[src/rtl/axi_stream_rx_block_if.sv]
// AXI4-Stream beat channel between the message source and the block packer.
// A beat transfers on a rising ACLK edge where TVALID && TREADY; the master holds its payload stable until then.
interface axi_stream_rx_block_if #(
    parameter int DATA_WIDTH = 16
);
    localparam int NB = DATA_WIDTH / 8;

    logic                  TVALID;
    logic                  TREADY;
    logic [DATA_WIDTH-1:0] TDATA;
    logic [NB-1:0]         TKEEP;
    logic [NB-1:0]         TSTRB;
    logic                  TDEST;
    logic                  TLAST;
    logic [3:0]            TUSER;
    logic [1:0]            TID;

    modport master (
        output TVALID, TDATA, TKEEP, TSTRB, TDEST, TLAST, TUSER, TID,
        input  TREADY
    );

    modport slave (
        input  TVALID, TDATA, TKEEP, TSTRB, TDEST, TLAST, TUSER, TID,
        output TREADY
    );
endinterface

[src/rtl/axi_stream_rx_block.sv]
// Packs AXI4-Stream beats into BLOCK_BEATS-beat blocks for the SHA3 absorb stage,
// zeroing unkept bytes and flagging TKEEP/sideband protocol violations.
module axi_stream_rx_block #(
    parameter  int DATA_WIDTH  = 16,
    parameter  int BLOCK_BEATS = 8,
    localparam int NB          = DATA_WIDTH / 8,
    localparam int BW          = DATA_WIDTH * BLOCK_BEATS,
    localparam int CW          = $clog2(BLOCK_BEATS * NB + 1)
) (
    input  logic                         ACLK,
    input  logic                         ARESETn,
    axi_stream_rx_block_if.slave         s_axis,
    output logic [BW-1:0]                blk_data,
    output logic [CW-1:0]                blk_bytes,
    output logic                         blk_last,
    output logic [3:0]                   blk_user,
    output logic [1:0]                   blk_id,
    output logic                         blk_valid,
    input  logic                         blk_ready,
    output logic                         protocol_err,
    output logic [1:0]                   dbg_state
);
    localparam int CNTW = $clog2(BLOCK_BEATS + 1);

    typedef enum logic [1:0] {
        S_IDLE    = 2'd0,
        S_COLLECT = 2'd1,
        S_HOLD    = 2'd2
    } state_t;

    state_t            state_q;
    state_t            state_d;
    logic              accept;
    logic              release_blk;
    logic              close_blk;

    logic [CNTW-1:0]   cnt_q;
    logic [BW-1:0]     data_q;
    logic [CW-1:0]     bytes_q;
    logic              last_q;
    logic [3:0]        user_q;
    logic [1:0]        id_q;
    logic              err_q;

    logic [DATA_WIDTH-1:0] beat_masked;
    logic [CW-1:0]         keep_cnt;
    logic [NB:0]           keep_ext;
    logic                  keep_gap;
    logic                  keep_short;
    logic                  side_change;
    logic                  beat_err;

    logic                  unused_sideband;
    assign unused_sideband = ^{s_axis.TSTRB, s_axis.TDEST};

    assign close_blk = (cnt_q == CNTW'(BLOCK_BEATS - 1)) || s_axis.TLAST;

    always_ff @(posedge ACLK) begin
        if (!ARESETn) begin
            state_q <= S_IDLE;
        end else begin
            state_q <= state_d;
        end
    end

    always_comb begin
        state_d     = state_q;
        accept      = 1'b0;
        release_blk = 1'b0;
        case (state_q)
            S_IDLE: begin
                state_d = S_COLLECT;
            end
            S_COLLECT: begin
                if (s_axis.TVALID) begin
                    accept = 1'b1;
                    if (close_blk) begin
                        state_d = S_HOLD;
                    end
                end
            end
            S_HOLD: begin
                if (blk_ready) begin
                    release_blk = 1'b1;
                    state_d     = S_COLLECT;
                end
            end
            default: begin
                state_d = S_IDLE;
            end
        endcase
    end

    // Unkept bytes are forced to zero so the core can pad without masking.
    always_comb begin
        beat_masked = '0;
        keep_cnt    = '0;
        for (int i = 0; i < NB; i++) begin
            if (s_axis.TKEEP[i]) begin
                beat_masked[i*8 +: 8] = s_axis.TDATA[i*8 +: 8];
            end
            keep_cnt = keep_cnt + CW'(s_axis.TKEEP[i]);
        end
    end

    // A contiguous low-aligned mask plus one is a power of two, so it shares no set bit with the mask.
    assign keep_ext    = {1'b0, s_axis.TKEEP};
    assign keep_gap    = |(keep_ext & (keep_ext + (NB+1)'(1)));
    assign keep_short  = !(&s_axis.TKEEP) && !s_axis.TLAST;
    assign side_change = (cnt_q != '0) && ((s_axis.TID != id_q) || (s_axis.TUSER != user_q));
    assign beat_err    = keep_gap || keep_short || side_change;

    always_ff @(posedge ACLK) begin
        if (!ARESETn) begin
            cnt_q   <= '0;
            data_q  <= '0;
            bytes_q <= '0;
            last_q  <= 1'b0;
            user_q  <= '0;
            id_q    <= '0;
            err_q   <= 1'b0;
        end else begin
            err_q <= 1'b0;
            if (accept) begin
                for (int k = 0; k < BLOCK_BEATS; k++) begin
                    if (cnt_q == CNTW'(k)) begin
                        data_q[k*DATA_WIDTH +: DATA_WIDTH] <= beat_masked;
                    end
                end
                bytes_q <= bytes_q + keep_cnt;
                cnt_q   <= cnt_q + CNTW'(1);
                if (cnt_q == '0) begin
                    user_q <= s_axis.TUSER;
                    id_q   <= s_axis.TID;
                end
                if (close_blk) begin
                    last_q <= s_axis.TLAST;
                end
                err_q <= beat_err;
            end else if (release_blk) begin
                data_q  <= '0;
                bytes_q <= '0;
                cnt_q   <= '0;
                last_q  <= 1'b0;
            end
        end
    end

    // Ready and valid come straight from the state register, never from TVALID.
    assign s_axis.TREADY = (state_q == S_COLLECT);
    assign blk_valid     = (state_q == S_HOLD);
    assign blk_data      = data_q;
    assign blk_bytes     = bytes_q;
    assign blk_last      = last_q;
    assign blk_user      = user_q;
    assign blk_id        = id_q;
    assign protocol_err  = err_q;
    assign dbg_state     = state_q;

endmodule

[src/flat_wrapper.sv]
// flat-port wrapper written by rule: the top's interface ports become plain ports
module axi_stream_rx_block_flat 
#(
    parameter  int DATA_WIDTH  = 16,
    parameter  int BLOCK_BEATS = 8,
    localparam int NB          = DATA_WIDTH / 8,
    localparam int BW          = DATA_WIDTH * BLOCK_BEATS,
    localparam int CW          = $clog2(BLOCK_BEATS * NB + 1)
)
  (ACLK, ARESETn, blk_data, blk_bytes, blk_last, blk_user, blk_id, blk_valid, blk_ready, protocol_err, dbg_state, s_axis_TVALID, s_axis_TDATA, s_axis_TKEEP, s_axis_TSTRB, s_axis_TDEST, s_axis_TLAST, s_axis_TUSER, s_axis_TID, s_axis_TREADY);
  axi_stream_rx_block_if #(.DATA_WIDTH(DATA_WIDTH)) s_axis_i ();
  input  logic ACLK;
  input  logic ARESETn;
  output logic [BW-1:0] blk_data;
  output logic [CW-1:0] blk_bytes;
  output logic blk_last;
  output logic [3:0] blk_user;
  output logic [1:0] blk_id;
  output logic blk_valid;
  input  logic blk_ready;
  output logic protocol_err;
  output logic [1:0] dbg_state;
  input wire logic [$bits(s_axis_i.TVALID)-1:0] s_axis_TVALID;
  input wire logic [$bits(s_axis_i.TDATA)-1:0] s_axis_TDATA;
  input wire logic [$bits(s_axis_i.TKEEP)-1:0] s_axis_TKEEP;
  input wire logic [$bits(s_axis_i.TSTRB)-1:0] s_axis_TSTRB;
  input wire logic [$bits(s_axis_i.TDEST)-1:0] s_axis_TDEST;
  input wire logic [$bits(s_axis_i.TLAST)-1:0] s_axis_TLAST;
  input wire logic [$bits(s_axis_i.TUSER)-1:0] s_axis_TUSER;
  input wire logic [$bits(s_axis_i.TID)-1:0] s_axis_TID;
  output wire logic [$bits(s_axis_i.TREADY)-1:0] s_axis_TREADY;
  assign s_axis_i.TVALID = s_axis_TVALID;
  assign s_axis_i.TDATA = s_axis_TDATA;
  assign s_axis_i.TKEEP = s_axis_TKEEP;
  assign s_axis_i.TSTRB = s_axis_TSTRB;
  assign s_axis_i.TDEST = s_axis_TDEST;
  assign s_axis_i.TLAST = s_axis_TLAST;
  assign s_axis_i.TUSER = s_axis_TUSER;
  assign s_axis_i.TID = s_axis_TID;
  assign s_axis_TREADY = s_axis_i.TREADY;
  axi_stream_rx_block #(.DATA_WIDTH(DATA_WIDTH), .BLOCK_BEATS(BLOCK_BEATS)) u_core (.ACLK(ACLK), .ARESETn(ARESETn), .s_axis(s_axis_i), .blk_data(blk_data), .blk_bytes(blk_bytes), .blk_last(blk_last), .blk_user(blk_user), .blk_id(blk_id), .blk_valid(blk_valid), .blk_ready(blk_ready), .protocol_err(protocol_err), .dbg_state(dbg_state));
endmodule
[config.mk]
export PLATFORM = asap7
export DESIGN_NAME = axi_stream_rx_block_flat
export DESIGN_NICKNAME = d
export VERILOG_FILES = /design/src/rtl/axi_stream_rx_block_if.sv /design/src/rtl/axi_stream_rx_block.sv /design/src/flat_wrapper.sv
export SDC_FILE = /design/constraint.sdc
export NUM_CORES = 1
export LEC_CHECK = 0
export BUFFER_PORTS_ARGS = -buffer_cell BUFx2_ASAP7_75t_R
export CORE_MARGIN = 0.75
export CORE_UTILIZATION = 46
export CORNER = TC
export DETAILED_ROUTE_END_ITERATION = 6
export PLACE_DENSITY = 0.7
export RECOVER_POWER = 25
export REMOVE_ABC_BUFFERS = 1
export SYNTH_ARGS = -nofsm -noshare
export SYNTH_HDL_FRONTEND = slang
export SYNTH_SLANG_ARGS = --single-unit
[constraint.sdc]
# times in ps, capacitances in fF
create_clock -name ACLK -period 710 [get_ports ACLK]
set_input_delay 106.5 -clock ACLK [delete_from_list [all_inputs] [get_ports ACLK]]
set_output_delay 106.5 -clock ACLK [all_outputs]
set_load 5 [all_outputs]
* Yosys cells after proc, flatten, opt, wreduce, memory -nomap -nowiden
Index checks and enable logic that the tools add are counted.
Operators by class: mux-type cells 27, add/subtract/negate cells 4, bitwise operators 1, eq/ne operators 23, reduce and logical (&&, ||, !) cells 26
Operators with widths (count):
- two-way mux 128 bit | 2
- two-way mux 16 bit | 8
- AND reduction 2 bit | 12
- != test 2 bit, second input constant | 10
- equality test 4 x 3 -> 1 bit, second input constant | 4
- two-way mux 8 bit | 2
- two-way mux 5 bit | 2
- equality test 4 x 2 -> 1 bit, second input constant | 2
- two-way mux 4 bit | 2
- two-way mux 1 bit | 7
- two-way mux 2 bit | 3
- case mux 2 bit (3 select lines) | 1
- adder 5 bit | 1
- adder 4 x 1 -> 4 bit, second input constant | 1
- equality test 4 x 1 -> 1 bit, second input constant | 1
- logical NOT 4 bit | 1
- logical OR 1 bit | 4
- != test 2 x 1 -> 1 bit, second input constant | 2
- != test 4 bit | 1
- nonzero test 4 bit | 1
- adder 2 x 1 -> 3 bit, second input constant | 1
- bitwise AND 2 x 3 -> 3 bit | 1
- AND reduction 3 bit | 1
- OR reduction 3 bit | 1
- 8 further kinds | 10
Word-level totals: logic and storage cells 96, input port bits 32, flip-flop bits (word level) 147, output and inout port bits 145

* Longest topological paths before layout
Gate-level depths: netlist (run 1).
depth after elaboration 5, mapped depth 7, depth with buffers taken out 4

* Least setup slack after synthesis (run 1)
No wires, ideal clock.
kind input port to flip-flop, from input port s_axis_TVALID, to register u_core.data_q[60], in the netlist u_core.blk_data[60], library setup time 21.1 ps, required time 688.9 ps, stages on the path 5, path buffers 2, path slack 415.9 ps, data arrival time 272.9 ps, cells stage by stage BUFx2 > AND5x2 > NOR2x1 > BUFx4f > OAI21x1
On the way: word-level cells in the longest chain between the ends 4, elaborated cells between the ends (all ways) 6, those cells by class 1 x eq/ne; 3 x mux; 2 x reduce/logical
RTL lines:
- start: declaration | line flat_wrapper.sv:23 | input wire logic [$bits(s_axis_i.TVALID)-1:0] s_axis_TVALID;
- two-way mux 1 bit (*) | line axi_stream_rx_block.sv:75 | if (s_axis.TVALID) begin
- two-way mux 1 bit (*) | line axi_stream_rx_block.sv:70 | case (state_q)
- != test 2 bit (no source line) or nonzero test 2 bit (tied branches)
- AND reduction 2 bit (no source line)
- end signal: indexed assignment | line axi_stream_rx_block.sv:127 | data_q[k*DATA_WIDTH +: DATA_WIDTH] <= beat_masked;
- end: declaration | line axi_stream_rx_block.sv:38 | logic [BW-1:0] data_q;
Every way passes the cells marked *; elsewhere a longest branch is shown, timed or not. A chain may end at the register's enable or synchronous reset.

* Worst setup path in the final report (run 1)
from register u_core.state_q[1], in the netlist u_core.dbg_state[1], to register u_core.data_q[84], in the netlist u_core.blk_data[84]
On the way: word-level cells in the longest chain between the ends 4, elaborated cells between the ends (all ways) 8, those cells by class 3 x eq/ne; 3 x mux; 2 x reduce/logical
RTL lines:
- start: declaration | line axi_stream_rx_block.sv:31 | state_t state_q;
- start signal: assignment | line axi_stream_rx_block.sv:62 | state_q <= state_d;
- equality test 2 x 1 -> 1 bit or equality test 2 bit (tied branches) | line axi_stream_rx_block.sv:70
- two-way mux 1 bit | line axi_stream_rx_block.sv:70
- != test 2 bit (no source line) or nonzero test 2 bit (tied branches)
- AND reduction 2 bit (no source line)
Several ways; a longest one is shown, not always the timed one.

==> results.md, run 1 <==
- Status: complete, no violations
- Clk buf depth: 2
- Vias in the first global route: 7258
- Worst r2r dst: u_core.blk_data[84]$_SDFFE_PN0P_
- Vias/cell: between 7 and 8
- Clock buffer count from CTS: 17
- FF-to-FF setup slack: roughly 230 ps
- Worst relative slew slack: 21.1%
- Cell variety after synth: 35
- Grt total ovfl: 0
- Global placement routability congestion: 0.551
- Clk Latency, worst-skew pair: between 80 and 90 ps
- Row count: 55
- Routed wire length: roughly 2500 µm
- Critical path fanouts, max: 34
- FF+latch count, synth: 147
- Hold buffer count at CTS: 0
- Reg2Reg Depth: 4
- Worst hold start: blk_ready
- Nets@finish: ~1000
- Post-CTS Resized: 0
- Post-DRT Antenna Nets: 0
- Dpl hpwl: 1590 µm
- Worst R2R Start: u_core.dbg_state[1]$_SDFFE_PN0P_
- Cells after Synth: between 800 and 900
- Area grow syn2layout: 13.8%
- Reg power frac: between 40% and 50%
- First-pass GRT wire length: roughly 3800 µm
- Setup crit start kind: register
- Setup TNS: 0 ps
- Sw Ratio: 24.2%
- Pint: roughly 0.40 mW
- RSZ-0062 raised after global routing: false
- Post-DR wirelength/cell: around 2.3 µm
- PD cells: approximately 4400 nW/µm²
- Yosys warnings: 1
- Sw power: between 0.1 and 0.15 mW
- Fmax: 2080 MHz
- Measured slew at the worst slew-check pin: around 250 ps
- Worst Hold Margin: approximately 54 ps
- Post-Syn Area: around 110 µm²
- Clk sink count: between 100 and 150
- Largest net degree at the start of global routing: 74
- Clock power frac: between 40% and 50%
- Syn avg cell area: between 0.1 and 0.15 µm²
- DRT iter0 DRCs: 220
- VDD IR-drop max: roughly 1.4 mV
- Comb pwr share: under 10%
- Drt first pass iters: 4
- Crit path required time: between 700 and 800 ps
- Sequential fraction of the synthesis area: approximately 40%
- Via count: approximately 8000
- Hold path cells: 3
- Total of max-cap violations: 0
- Diodes inserted: 0
- Die height: ~17 µm
- Core area: approximately 220 µm²
- Hold worst-path end: u_core.dbg_state[1]$_SDFFE_PN0P_
- CTS clk-pin slew, worst paths: about 16 ps
- Critical Path AT: 550 ps
- Die area: around 280 µm²
- Fin crit share: 67.7%
- Gr usage total: between 10% and 20%
- Max Transition Viols Final: 0
- Count of input and output buffers: around 170
- Chip width: 16.7 µm
- Post-layout min period: approximately 480 ps
- Critical Path End Type: register
- Residual DRC: 0
- Hold/Removal Path Class: input port to register
- Post-CTS setup buffer count: 0
- Skew final: 5.37 ps
- Fraction of layout cells with a size suffix above 1: approximately half
- H-tree levels: 4
- Fin. Hold Viols: 0
- Setup violators final: 0
- CTS tree: done
- Initial Util: 47.1%
- I/O pin total: about 180
- Core Util, Final: a little over half
- Standby leakage power: roughly 130 nW
- Critical path type: register to register
- Clk root buf: BUFx4
[cell usage after synthesis, drive strengths merged]
master,count,area share (%)
INV,169,7.2
DFFHQN,147,41
AO21,107,9.6
OA211,106,12
AND2,104,8.6
BUF,73,6.7
OAI21,40,4.4
OR4,35,3.4
AND5,18,2.2
OR3,12,1.0
AND4,9,0.88
AND3,8,0.66
NOR2,6,0.55
XOR2,6,0.91
NAND2,3,0.25
OR5,3,0.33
AO32,2,0.22
AOI21,2,0.22
OA21,2,0.19
AO22,1,0.12
AOI211,1,0.17
OR2,1,0.083
XNOR2,1,0.15
[power groups by stage]
stage | registers [mW] | logic (mW) | clock network, mW
2_1_floorplan | 0.259 | 0.0225 | 0
3_3_place_gp | 0.259 | 0.0355 | 0
3_5_place_dp | 0.259 | 0.0355 | 0
4_1_cts | 0.251 | 0.0356 | 0.244
5_1_grt | 0.251 | 0.0372 | 0.251
6_report | 0.251 | 0.0356 | 0.243
[routing by layer]
layer,global-route usage (%),wire (µm),up-vias
M4,3.98,276,104
M7,0,0,-
M2,26.1,996,4317
M1,-,-,3125
M3,20.4,1170,557
M6,0,0,0
M5,2.38,65,0
[logic make-up after synthesis]
family          after synthesis  share of synthesized area (%)
xor+xnor                      7                           1.06
compound gates              261                           26.6
flops                       147                           40.6
simple gates                199                           17.9
buf+inv                     242                           13.8
[placed cells by master, fill, tap and decap left out]
master,netlist,layout
AND2x2,104,104
AND3x1,8,8
AND4x1,8,8
AND4x2,1,1
AND5x1,17,17
AND5x2,1,1
AO21x1,52,52
AO21x2,55,55
AO22x1,1,1
AO32x1,2,2
AOI211x1,1,1
AOI21x1,2,2
BUFx10,0,19
BUFx2,41,174
BUFx24,0,1
BUFx3,11,2
BUFx4,0,1
BUFx4f,3,1
BUFx6f,17,2
DFFHQNx1,147,147
INVx1,167,167
INVx3,0,4
INVx5,0,1
INVx6,1,4
INVx8,1,1
NAND2x1,3,3
NOR2x1,5,5
NOR2x2,1,1
OA211x2,106,106
OA21x2,2,2
OAI21x1,40,40
OR2x2,1,1
OR3x1,11,11
OR3x2,1,1
OR4x1,34,34
OR4x2,1,1
OR5x1,3,3
XNOR2x2,1,1
XOR2x2,6,6
[final cells by class]
cell class / instances / area (µm²)
Fill cell: 1254 / 104
Clock buffer: 24 / 4.68
Timing Repair Buffer: 176 / 13.0
Sequential cell: 147 / 42.9
Clock inverter: 8 / 0.744
Inverter: 169 / 7.57
Multi-Input combinational cell: 467 / 48.2
Tap cell: 110 / 3.21
[metrics by stage]
stage | area, µm² | instances | worst slack (ps) | total power, mW
final | 120 | 1101 | 230 | 0.530
after global routing | 120 | 1101 | 218 | 0.539
after CTS | 120 | 1101 | 243 | 0.531
after detailed placement | 115 | 1069 | 234 | 0.295
after global placement | 115 | 1069 | 231 | 0.295
after floorplan | 98.7 | 783 | 285 | 0.281
[how the worst max path moves through the flow]
stage               cells past startpoint                                to                        startpoint
global route                            4  u_core.blk_data[84]$_SDFFE_PN0P_  u_core.dbg_state[1]$_SDFFE_PN0P_
detailed placement                      5  u_core.blk_data[92]$_SDFFE_PN0P_                     s_axis_TVALID
finish                                  4  u_core.blk_data[84]$_SDFFE_PN0P_  u_core.dbg_state[1]$_SDFFE_PN0P_
CTS                                     4  u_core.blk_data[85]$_SDFFE_PN0P_  u_core.dbg_state[1]$_SDFFE_PN0P_
global placement                        5  u_core.blk_data[92]$_SDFFE_PN0P_                     s_axis_TVALID
floorplan                               4  u_core.blk_data[63]$_SDFFE_PN0P_  u_core.dbg_state[1]$_SDFFE_PN0P_
[flip-flops by register name, summed over array words and instances, names as in the netlist]
| name | count |
|---|---|
| u_core.dbg_state | 2 |
| u_core.blk_bytes | 5 |
| u_core.blk_user | 4 |
| u_core.blk_id | 2 |
| u_core.cnt_q | 4 |
| u_core.protocol_err | 1 |
| u_core.blk_last | 1 |
| u_core.blk_data | 128 |
[worst max-delay path: stages, from the launching register on]
cell and delay (ps):
DFFHQNx1 147, INVx8 23, OR5x1 123, OAI21x1 111
AO21x2 43
No activity file was read; power rests on OpenSTA's default activity.
==> run 2: changes to the inputs <==
Settings changed: PLACE_DENSITY 0.7 to 0.73.
Clock period 710 ps to 440 ps, I/O delays scaled along.
==> run 2 against run 1 <==
Against the previous run:
- critical path depth down 1
- routed wire length up 1.5%
- combinational power up 68%
- final cell count up 1.4%
- first-iteration DRC count down 28%
- cell area up 2.1%
- clock power up 90%
- setup slack worse by 140 ps
- die area unchanged
==> results.md, run 2 (synthesized netlist as in run 1, its figures left out) <==
- Max Transition Viols Final: 0
- H-tree levels: 4
- Setup violators final: 0
- Fmax: roughly 2800 MHz
- Worst r2r dst: u_core.blk_data[115]$_SDFFE_PN0P_
- Commonest non-fill, non-tap cell in the layout: BUFx2
- Crit path required time: around 370 ps
- Standby leakage power: about 140 nW
- Comb pwr share: between 6 and 7%
- Cell Count Post-Placement: approximately 1100
- Post-DRT Antenna Nets: 0
- Sw Ratio: a little under a quarter
- Die height: between 15 and 20 µm
- Reg2Reg Depth: 5
- Most frequent cells in the layout: BUFx2 (175), INVx1 (167), DFFHQNx1 (147)
- FF+latch area: around 43 µm²
- CP max-delay cell: DFFHQNx1
- DRT iter0 DRCs: around 160
- Critical path fanouts, max: 22
- Via count: between 8000 and 9000
- Setup TNS: 0 ps
- Max reg flops: roughly 130
- Chip width: approximately 17 µm
- Post-route insts no fill: 1116
- Fin crit share: around four fifths
- I/O pin total: around 180
- Total power: around 0.93 mW
- Status: complete, no violations
- Worst Hold Margin: 12.5 ps
- Critical Path End Type: output pin
- RSZ-0062 raised after global routing: false
- Post-CTS Resized: 0
- Post-layout min period: 354 ps
- Clk sink count: roughly 150
- Sw power: 0.209 mW
- Post-DR wirelength/cell: between 2 and 2.5 µm
- Row count: 55
- Routed wire length: 2540 µm
- Clk buf depth: 2
- Reg power frac: around 44%
- Clk Latency, worst-skew pair: roughly 84 ps
- Setup crit start: u_core.dbg_state[1]$_SDFFE_PN0P_
- Clk root buf: BUFx4
- Diodes inserted: 0
- CTS clk-pin slew, worst paths: 17 ps
- Measured slew at the worst slew-check pin: between 100 and 150 ps
- Area of the multi-input gates: about 48 µm²
- PD cells: around 7500 nW/µm²
- Fin. Hold Viols: 0
- Post-CTS setup buffer count: 0
- Total of max-cap violations: 0
- Pint: around 0.7 mW
- Drt first pass iters: 4
- Die area: around 280 µm²
- Global placement routability congestion: around 0.55
- Area grow syn2layout: 16.2%
- Finished layout cell area: 123 µm²
- Fraction of layout cells with a size suffix above 1: 50.2%
- Vias/cell: about 7.4
- CTS tree: done
- Fill cell count: about 1200
- First-pass GRT wire length: between 3000 and 4000 µm
- Critical path type: register to output pin
- VDD IR-drop max: roughly 2.5 mV
- Worst slack, placed: slightly below 100 ps
- Grt total ovfl: 0
- Worst relative slew slack: between 50 and 60%
- Fin worst setup slack: about 86 ps
- Core area: 225 µm²
- Core Util, Final: a little over half
- Initial Util: 47.1%
- FF-to-FF setup slack: between 80 and 90 ps
- Hold/Removal Path Class: input port to register
- CP cell instances: BUFx3 -> AND2x2 -> BUFx2
- Worst R2R Start: u_core.dbg_state[0]$_SDFFE_PN0P_
- Gr usage total: a little over a tenth
- Clock buffer count from CTS: 17
- Residual DRC: 0
- Worst setup endpoint: s_axis_TREADY
- Delay of the slowest critical-path stage: ~90 ps
- Nets@finish: 1025
- Clock power frac: 49.8%
- Largest net degree at the start of global routing: 47
- Count of input and output buffers: 173
- Setup crit start kind: register
- Critical Path AT: about 290 ps
- Skew final: between 6 and 7 ps
- Hold buffer count at CTS: 0
- Placed Area: 116 µm²
- Vias in the first global route: roughly 7300
- Dpl hpwl: ~1700 µm
-- run 2: cell types whose count changed in the layout (fill, tap and decap cells not counted) --
cell / change
BUFx6f: -1
INVx5: +1
BUFx3: +15
BUFx10: -3
BUFx2: +1
CKINVDCx5p33: +1
BUFx4f: +2
BUFx24: +4
INVx3: -2
INVx6: -3
-- run 2: layer usage --
metal / vias up / GRT usage (%) / wire length (µm)
M6: 0 / 0 / 0
M7: - / 0 / 0
M2: 4407 / 26.3 / 1000
M1: 3155 / - / -
M3: 576 / 20.7 / 1190
M4: 104 / 4.12 / 288
M5: 0 / 2.48 / 67
-- run 2: critical path, delay by kind of cell (launching register included) --
family        cells  cell delay, ps
flops             1              88
buf+inv           2              78
simple gates      1              32
-- run 2: how the worst min path moves through the flow --
stage               depth (start not counted)                             start                                to  slack [ps]
floorplan                                   2   u_core.blk_data[0]$_SDFFE_PN0P_   u_core.blk_data[0]$_SDFFE_PN0P_          62
global placement                            2  u_core.blk_data[50]$_SDFFE_PN0P_  u_core.blk_data[50]$_SDFFE_PN0P_          62
detailed placement                          2  u_core.blk_data[10]$_SDFFE_PN0P_  u_core.blk_data[10]$_SDFFE_PN0P_          63
CTS                                         3                         blk_ready  u_core.dbg_state[1]$_SDFFE_PN0P_          10
global route                                3                         blk_ready  u_core.dbg_state[1]$_SDFFE_PN0P_           8
finish                                      3                         blk_ready  u_core.dbg_state[1]$_SDFFE_PN0P_          13
-- run 2: area by class of cell --
class                   count  share of cell area [%]
multi-input cells         467                    39.3
flip-flops and latches    147                    34.9
repair buffers            191                    11.6
inverters                 169                    6.16
clock buffers              27                    4.93
well taps                 110                    2.61
clock inverters             5                   0.546
-- run 2: power groups by stage --
stage / Combinational (mW) / Clock (mW) / Sequential [mW]
finish: 0.0597 / 0.461 / 0.405
global route: 0.0621 / 0.475 / 0.404
detailed placement: 0.0594 / 0 / 0.418
floorplan: 0.0362 / 0 / 0.418
CTS: 0.0594 / 0.462 / 0.405
global placement: 0.0592 / 0 / 0.418
==> run 3: changes to the inputs <==
Settings changed: PLACE_DENSITY 0.73 to 0.7.
Clock period 440 ps to 345 ps, I/O delays scaled along.
==> run 3 against run 2 <==
Against the previous run:
- sequential power grew 27%
- worst hold slack lost 4.3 ps
- combinational power grew 31%
- routed wire length shrank 1.3%
- power grew 16%
- register-to-register slack lost 70 ps
- critical path type is now register to register
- highest routed layer unchanged
==> results.md, run 3 (synthesized netlist as in run 1, its figures left out) <==
- Commonest non-fill, non-tap cell in the layout: BUFx2
- CP max-delay cell: OAI21x1
- Setup violators final: 0
- Fraction of layout cells with a size suffix above 1: between 50 and 60%
- Critical path fanouts, max: 19
- Fin worst setup slack: around 19 ps
- Post-CTS Resized: 0
- CP Buf/Inv Count: 2
- Hold path cells: 3
- FF+latch area: 42.9 µm²
- Total of max-cap violations: 0
- Status: complete, no violations
- Length of routed wiring on M2: about 1000 µm
- Skew final: roughly 5 ps
- CTS tree: done
- Diodes inserted: 0
- Area grow syn2layout: 15.6%
- Critical path type: register to register
- Post-DR wirelength/cell: about 2.2 µm
- Crit path required time: about 420 ps
- Hold worst-path end: u_core.protocol_err$_SDFF_PN0_
- PD cells: 8800 nW/µm²
- Core area: between 200 and 250 µm²
- Clk sink count: 147
- Grt total ovfl: 0
- Clk root buf: BUFx4
- I/O pin total: 177
- First-pass GRT wire length: roughly 3800 µm
- RSZ-0062 raised after global routing: false
- Reg2Reg Depth: 5
- Global placement routability congestion: roughly 0.55
- Routed wire length: roughly 2500 µm
- Post-CTS setup buffer count: 0
- FF-to-FF setup slack: approximately 19 ps
- Initial Util: 47.1%
- Max reg flops: 128
- Top delay family on crit path: compound AO/OA/AOI/OAI gates
- VDD IR-drop max: roughly 3.1 mV
- Drt first pass iters: 4
- Most frequent cells in the layout: BUFx2 (174), INVx1 (167), DFFHQNx1 (147)
- Fin. Hold Viols: 0
- H-tree levels: 4
- Fmax: approximately 3100 MHz
- Vias in the first global route: roughly 7100
- Worst slack, placed: 29.7 ps
- Standby leakage power: about 140 nW
- Finished layout cell area: 122 µm²
- Largest net degree at the start of global routing: slightly below 70
- CP cell instances: BUFx2 -> INVx8 -> OR3x1 -> OAI21x1 -> AO21x2
- Fin crit share: between 90 and 100%
- Area of the multi-input gates: around 48 µm²
- Clock buffer count from CTS: 17
- Post-route insts no fill: between 1000 and 1500
- Clk Latency, worst-skew pair: roughly 85 ps
- Cell Count Post-Placement: ~1100
- Gr usage total: ~11%
- Row count: 55
- Die area: 277 µm²
- Count of input and output buffers: ~170
- Hold/Removal Path Class: input port to register
- Worst r2r dst: u_core.blk_data[115]$_SDFFE_PN0P_
- Die height: between 15 and 20 µm
- Nets@finish: a little over 1000
- M3 wire len: ~1200 µm
- Fill cell count: 1282
- Post-DRT Antenna Nets: 0
- Hold buffer count at CTS: 1
- Critical Path End Type: register
- Vias/cell: 7.25
- CTS clk-pin slew, worst paths: roughly 17 ps
- Worst R2R Start: u_core.dbg_state[1]$_SDFFE_PN0P_
- M4 WL: around 240 µm
- Placed Area: 117 µm²
- Max Transition Viols Final: 0
- DRT iter0 DRCs: 176
- Setup crit start kind: register
- Critical Path AT: just under 400 ps
- Worst hold start: s_axis_TLAST
- Dpl hpwl: roughly 1700 µm
- Chip width: around 17 µm
- Worst Hold Margin: between 8 and 9 ps
- Delay of the slowest critical-path stage: around 78 ps
- Via count: 8128
- Clk buf depth: 2
- Worst relative slew slack: roughly three fifths
- Post-layout min period: 326 ps
- Measured slew at the worst slew-check pin: between 100 and 150 ps
- Residual DRC: 0
-- run 3: cell count changes in the layout (fill, tap and decap cells not counted), moves of 3 or more --
cell / before / now
BUFx6f: 1 / 4
INVx6: 1 / 4
INVx3: 2 / 5
BUFx24: 5 / 1
-- run 3: area by class of cell --
| type | count | area share (%) |
|---|---|---|
| sequential | 147 | 35.1 |
| clock buffer | 20 | 3.30 |
| tap | 110 | 2.62 |
| clock inverter | 12 | 1.12 |
| timing repair buffer | 196 | 12.2 |
| multi-input combinational | 467 | 39.5 |
| inverter | 169 | 6.19 |
-- run 3: how the worst max path moves through the flow --
stage | startpoint | to | slack, ps | depth (start not counted)
detailed placement | s_axis_TVALID | u_core.blk_data[117]$_SDFFE_PN0P_ | 30 | 5
floorplan | u_core.dbg_state[1]$_SDFFE_PN0P_ | u_core.blk_data[63]$_SDFFE_PN0P_ | -80 | 4
global route | u_core.dbg_state[1]$_SDFFE_PN0P_ | u_core.blk_data[115]$_SDFFE_PN0P_ | 11 | 5
global placement | s_axis_TVALID | u_core.blk_data[115]$_SDFFE_PN0P_ | 32 | 5
CTS | u_core.dbg_state[0]$_SDFFE_PN0P_ | u_core.blk_data[110]$_SDFFE_PN0P_ | 38 | 5
finish | u_core.dbg_state[1]$_SDFFE_PN0P_ | u_core.blk_data[115]$_SDFFE_PN0P_ | 19 | 5
-- run 3: metrics by stage --
| step | power [mW] | TNS [ps] | util [%] |
|---|---|---|---|
| after floorplan | 0.579 | -7239 | - |
| after global placement | 0.610 | 0 | 52.0 |
| after detailed placement | 0.610 | 0 | 52.0 |
| after CTS | 1.08 | 0 | 54.4 |
| after global routing | 1.10 | 0 | 54.4 |
| final | 1.08 | 0 | 54.4 |
-- run 3: per-layer routing --
layer  global-route usage, %  share of wire (%)
M7                         0                  0
M6                         0                  0
M5                      2.95                2.8
M4                      3.50                9.6
M3                      19.9                 46
M2                      26.6                 41
-- run 3: power by group --
part | internal [mW] | total [mW] | switching, mW
sequential | 0.512 | 0.515 | 0.00329
combinational | 0.0270 | 0.0783 | 0.0511
clock | 0.261 | 0.483 | 0.221
-- run 3: worst register-to-register path: cells and delay by family, from the launching register on --
family / cells / stage delay, ps
flip-flops: 1 / 54
AO/OA/AOI/OAI: 2 / 122
AND/OR/NAND/NOR: 1 / 63
buffers and inverters: 2 / 73
